## config.mk

```make
export PLATFORM = ihp-sg13g2
export DESIGN_NAME = instr_fetch_unit
export DESIGN_NICKNAME = d
export VERILOG_FILES = /design/src/rtl/kgp_risc_pkg.sv /design/src/rtl/prefetch_fifo.sv /design/src/rtl/instr_fetch_unit.sv
export SDC_FILE = /design/constraint.sdc
export NUM_CORES = 1
export LEC_CHECK = 0
export BUFFER_PORTS_ARGS = -buffer_cell sg13g2_buf_2
export CORE_UTILIZATION = 50
export DETAILED_ROUTE_END_ITERATION = 10
export GPL_TIMING_DRIVEN = 1
export PLACE_DENSITY = 0.74
export REMOVE_ABC_BUFFERS = 1
export SLEW_MARGIN = 5
export SYNTH_ARGS = -nofsm -noshare
export SYNTH_HDL_FRONTEND = slang
export SYNTH_HIERARCHICAL = 1
export SYNTH_SLANG_ARGS = --single-unit
```

## constraint.sdc

```tcl
create_clock -name clk -period 3.2 [get_ports clk]
set_input_delay 0.64 -clock clk [delete_from_list [all_inputs] [get_ports clk]]
set_output_delay 0.64 -clock clk [all_outputs]
set_load 0.03 [all_outputs]
```

## src/rtl/kgp_risc_pkg.sv

```systemverilog
// kgp_risc_pkg: shared KGP-RISC types, instruction field positions and helpers
package kgp_risc_pkg;
  typedef enum logic [1:0] {IDLE, REQ, DRAIN} ifu_state_t;
  localparam int INSTR_W = 32;
  localparam int OPC_MSB = 31;
  localparam int OPC_LSB = 26;
  localparam int FUNCT_MSB = 7;
  localparam int FUNCT_LSB = 0;
  function automatic logic [31:0] sat_add(input logic [31:0] a, input logic [31:0] b);
    logic [32:0] s;
    s = {1'b0, a} + {1'b0, b};
    return s[32] ? '1 : s[31:0];
  endfunction
endpackage

```

## src/rtl/prefetch_fifo.sv

```systemverilog
// prefetch_fifo: synchronous FIFO with flush, holding {instr, pc} prefetch entries
module prefetch_fifo #(
  parameter int DEPTH = 2,
  parameter int W = 64
) (
  input  logic                   clk,
  input  logic                   rst_n,
  input  logic                   flush,
  input  logic                   push,
  input  logic                   pop,
  input  logic [W-1:0]           din,
  output logic [W-1:0]           dout,
  output logic                   full,
  output logic                   empty,
  output logic [$clog2(DEPTH):0] count
);
  localparam int AW = $clog2(DEPTH);
  logic [W-1:0] mem [DEPTH];
  logic [AW:0] rd, wr;
  logic do_pop, do_push;
  assign count = wr - rd;
  assign empty = count == '0;
  assign full = count == (AW+1)'(DEPTH);
  assign do_pop = pop & ~empty;
  assign do_push = push & (~full | do_pop);
  assign dout = mem[rd[AW-1:0]];
  always_ff @(posedge clk or negedge rst_n)
    if (!rst_n) begin
      rd <= '0;
      wr <= '0;
      for (int i = 0; i < DEPTH; i++) mem[i] <= '0;
    end else if (flush) begin
      rd <= wr;
    end else begin
      if (do_push) begin
        mem[wr[AW-1:0]] <= din;
        wr <= wr + 1'b1;
      end
      if (do_pop) rd <= rd + 1'b1;
    end
endmodule

```

## src/rtl/instr_fetch_unit.sv

```systemverilog
// instr_fetch_unit: KGP-RISC fetch front end; define IFU_PERF_EN to add perf_fetched/perf_flushed counters
module instr_fetch_unit
  import kgp_risc_pkg::*;
#(
  parameter int                ADDR_W     = 32,
  parameter logic [ADDR_W-1:0] RESET_PC   = '0,
  parameter int                FIFO_DEPTH = 2
) (
  input  logic              clk,
  input  logic              rst_n,
  output logic              imem_req,
  output logic [ADDR_W-1:0] imem_addr,
  input  logic              imem_ack,
  input  logic [31:0]       imem_rdata,
  input  logic              redirect,
  input  logic [ADDR_W-1:0] redirect_pc,
  input  logic              halt,
  output logic              instr_valid,
  input  logic              instr_ready,
  output logic [31:0]       instr,
  output logic [ADDR_W-1:0] instr_pc,
  output logic [5:0]        opCode,
  output logic [7:0]        functCode
`ifdef IFU_PERF_EN
  ,
  output logic [31:0]       perf_fetched,
  output logic [31:0]       perf_flushed
`endif
);
  localparam int CW = $clog2(FIFO_DEPTH) + 1;
  ifu_state_t state, state_n;
  logic [ADDR_W-1:0] pc, pc_n, tgt;
  logic pop, accept, drop, full, empty, room_idle, room_push;
  logic [CW-1:0] count;
  logic [INSTR_W+ADDR_W-1:0] head;
  prefetch_fifo #(.DEPTH(FIFO_DEPTH), .W(INSTR_W + ADDR_W)) u_fifo (
    .clk(clk), .rst_n(rst_n), .flush(redirect), .push(accept), .pop(pop),
    .din({imem_rdata, pc}), .dout(head), .full(full), .empty(empty), .count(count)
  );
  assign instr_valid = ~empty;
  assign pop = instr_valid & instr_ready;
  assign instr = head[INSTR_W+ADDR_W-1:ADDR_W];
  assign instr_pc = head[ADDR_W-1:0];
  assign opCode = instr[OPC_MSB:OPC_LSB];
  assign functCode = instr[FUNCT_MSB:FUNCT_LSB];
  assign tgt = redirect_pc & ~ADDR_W'(3);
  assign accept = state == REQ && imem_ack && !redirect;
  assign drop = imem_ack && (state == DRAIN || (state == REQ && redirect));
  // A slot freed by this cycle's pop counts toward the next request
  assign room_idle = ~full | pop;
  assign room_push = pop ? ~full : count < CW'(FIFO_DEPTH - 1);
  always_comb begin
    pc_n = redirect ? tgt : accept ? pc + ADDR_W'(4) : pc;
    if (redirect) state_n = (state == IDLE) ? (halt ? IDLE : REQ) : (imem_ack ? IDLE : DRAIN);
    else if (state == IDLE) state_n = (!halt && room_idle) ? REQ : IDLE;
    else if (imem_ack) state_n = (state == REQ && !halt && room_push) ? REQ : IDLE;
    else state_n = state;
  end
  // imem_addr only moves when a new request is issued, so it stays stable through DRAIN
  always_ff @(posedge clk or negedge rst_n)
    if (!rst_n) begin
      state <= IDLE;
      pc <= RESET_PC;
      imem_req <= 1'b0;
      imem_addr <= RESET_PC;
    end else begin
      state <= state_n;
      pc <= pc_n;
      imem_req <= state_n != IDLE;
      if (state_n == REQ && (state != REQ || imem_ack)) imem_addr <= pc_n;
    end
`ifdef IFU_PERF_EN
  logic [CW-1:0] dropped;
  assign dropped = redirect ? count - CW'(pop) : '0;
  always_ff @(posedge clk or negedge rst_n)
    if (!rst_n) begin
      perf_fetched <= '0;
      perf_flushed <= '0;
    end else begin
      perf_fetched <= sat_add(perf_fetched, 32'(accept));
      perf_flushed <= sat_add(perf_flushed, 32'(dropped) + 32'(drop));
    end
`endif
endmodule

```

==> flow_summary.ini <==
[floorplanning]
core_area_um2 = 33700
ios = 182
die_h_um = 221
die_w_um = 221
tapCellCount = 0
num_rows = 48
die_area_um2 = 48900
initial_core_util_pct = 51.5

[clocking]
htree_levels = 5
cts_sinks = 199
path_clk_slew_ps = 30
hold_buffers = 0
clock_latency_ps = 370
cts_setup_buffers = 0
clockRootBuffer = buf_8
cts_tree = built
clockBufferDepth = 3
cts_buffers = 49
cts.repair.resized = 0

[detailed_routing]
routedWlPerCell_um = 30.5
drcViolationCount = 0
drt_pass1_iterations = 4
drt_iter0_markers = 251
routed_via_density = 6.08
antenna_left = 0
wl_um = 32000
vias = 6383

[pwr]
p_total_mw = 10.5
power_density_nw_per_um2 = 510
worst_ir_drop_vdd_uv = 4920
power_leakage_nw = 979

[place]
dp.cells = 993
hpwl_um = 24700
gp_congestion = 0.539
placed_area_um2 = 19000
port_buffers = 179
post-place-ws_ps = 811

[layout]
final_cell_area_um2 = 20500
area_delta_synth_final_pct = 18.2
final_util_pct = 60.8
antenna_cells = 0
instances_no_fill = 1049
layout.nets = 1114
drive_gt1_share_pct = 23.3
layout_common_cells = mux2_1 (223), dfrbpq_1 (199), buf_2 (182)
layout_commonest_cell = mux2_1

[global_route]
antenna_found_initial = 0
grt_max_degree = 17
grt_pass1_wl_um = 48900
grt_overflow = 0
grt_pass1_vias = 7024
track_usage_pct = 8.68

[timing]
finalHoldViolCount = 0
period_minus_slack_ps = 2610
drv_fanout = 1
post-route-period-util_pct = 81.5
fin_ws_ps = 590
drv_slew = 0
rsz0062_at_grt = no
tightest_slew_ps = 452
setup_viol = 0
fmax_mhz = 383
slew_headroom_pct = 82.0
fin_worst_skew_ps = 5.30

[worst_hold_path]
hold_path.class = reg -> reg

[logic_synthesis]
avgSynthCellArea_um2 = 22.3
post-synth-top-area-cell = dfrbpq_1
synthTopCellsByArea = dfrbpq_1 (56%), mux2_1 (23%), buf_8 (2.0%), nand2_1 (1.7%), o21ai_1 (1.7%)
netlist.area_leader.share_pct = 56.2
ys_seq_area_share_pct = 56.2
synth_cell_types = 35
ys_ff_latch = 199
syn_area_um2 = 17300
syn_inst = 777
synth_top_flop_cell = dfrbpq_1
ys.warnings.count = 4

[outcome]
status = finished, violations left
violations = fanout limit

[critical_path]
cp_max_fo = 8
cp-end-kind = output port
cp.arrival_ps = 1970
crit_path_start_kind = flip-flop
critical_path_class = reg -> out
crit_required_ps = 2560

[run]
drv_cap = 0
synth_stat cells (all sizes together) (19+ instances only):
cell	n
mux2	223
dfrbpq	199
buf	61
nand2	41
o21ai	32
inv	30
nand4	26
nor2	24
nand3	21
nor3	19
worst paths after layout:
| check | start | end | cells past startpoint | slack (ps) |
|---|---|---|---|---|
| max | u_fifo/rd[0]$_DFFE_PN0P_ | opCode[0] | 6 | 590 |
| min | imem_addr[13]$_DFFE_PN0P_ | imem_addr[13]$_DFFE_PN0P_ | 2 | 280 |
| max reg2reg | u_fifo/wr[1]$_DFFE_PN0P_ | imem_addr[22]$_DFFE_PN0P_ | 9 | 980 |
| min reg2reg | imem_addr[13]$_DFFE_PN0P_ | imem_addr[13]$_DFFE_PN0P_ | 2 | 280 |
| max in group asynchronous | rst_n | u_fifo/mem[31]$_DFFE_PN0P_ | 5 | 1780 |
| min in group asynchronous | rst_n | u_fifo/mem[17]$_DFFE_PN0P_ | 2 | 670 |
metrics by stage:
stage / TNS, ps / hold slack, ps
after CTS: 0 / 288
after global routing: 0 / 307
after detailed placement: 0 / 285
after floorplan: -95810 / 273
final: 0 / 282
after global placement: 0 / 274
logic make-up after synthesis:
family | after synthesis | share of synthesized area, %
flops | 199 | 56.2
compound gates | 60 | 3.43
simple gates | 181 | 9.84
buf+inv | 91 | 5.26
xor+xnor | 23 | 1.92
mux | 223 | 23.3
worst max-delay path, stage by stage (launching register included):
cell and delay, ps:
dfrbpq_1 250, buf_1 220, buf_1 240, buf_1 260, buf_1 270, mux2_1 230, buf_2 120
layout make-up:
cell class | count | area [um^2]
timing repair buffer | 277 | 2360
inverter | 30 | 163
clock buffer | 49 | 1500
multi-input combinational | 487 | 6680
clock inverter | 7 | 38.1
fill | 1626 | 13200
sequential | 199 | 9750
report_power, final:
group | internal (mW) | switching (mW) | total [mW]
Sequential | 4.71 | 0.356 | 5.07
Combinational | 1.46 | 1.69 | 3.15
Clock | 1.49 | 0.743 | 2.23
per-layer routing:
layer	up-vias	track usage, %	routed length, um
Metal5	-	0	0
Metal4	0	0	229
Metal3	55	15.0	15600
Metal2	2891	20.1	16200
Metal1	3437	-	-
sequential cells by signal, indices dropped and copies added, names as in the netlist:
register    cells
imem_addr      32
imem_req        1
pc             32
state           2
u_fifo/mem    128
u_fifo/rd       2
u_fifo/wr       2
Power figures use the tool's default switching activity.
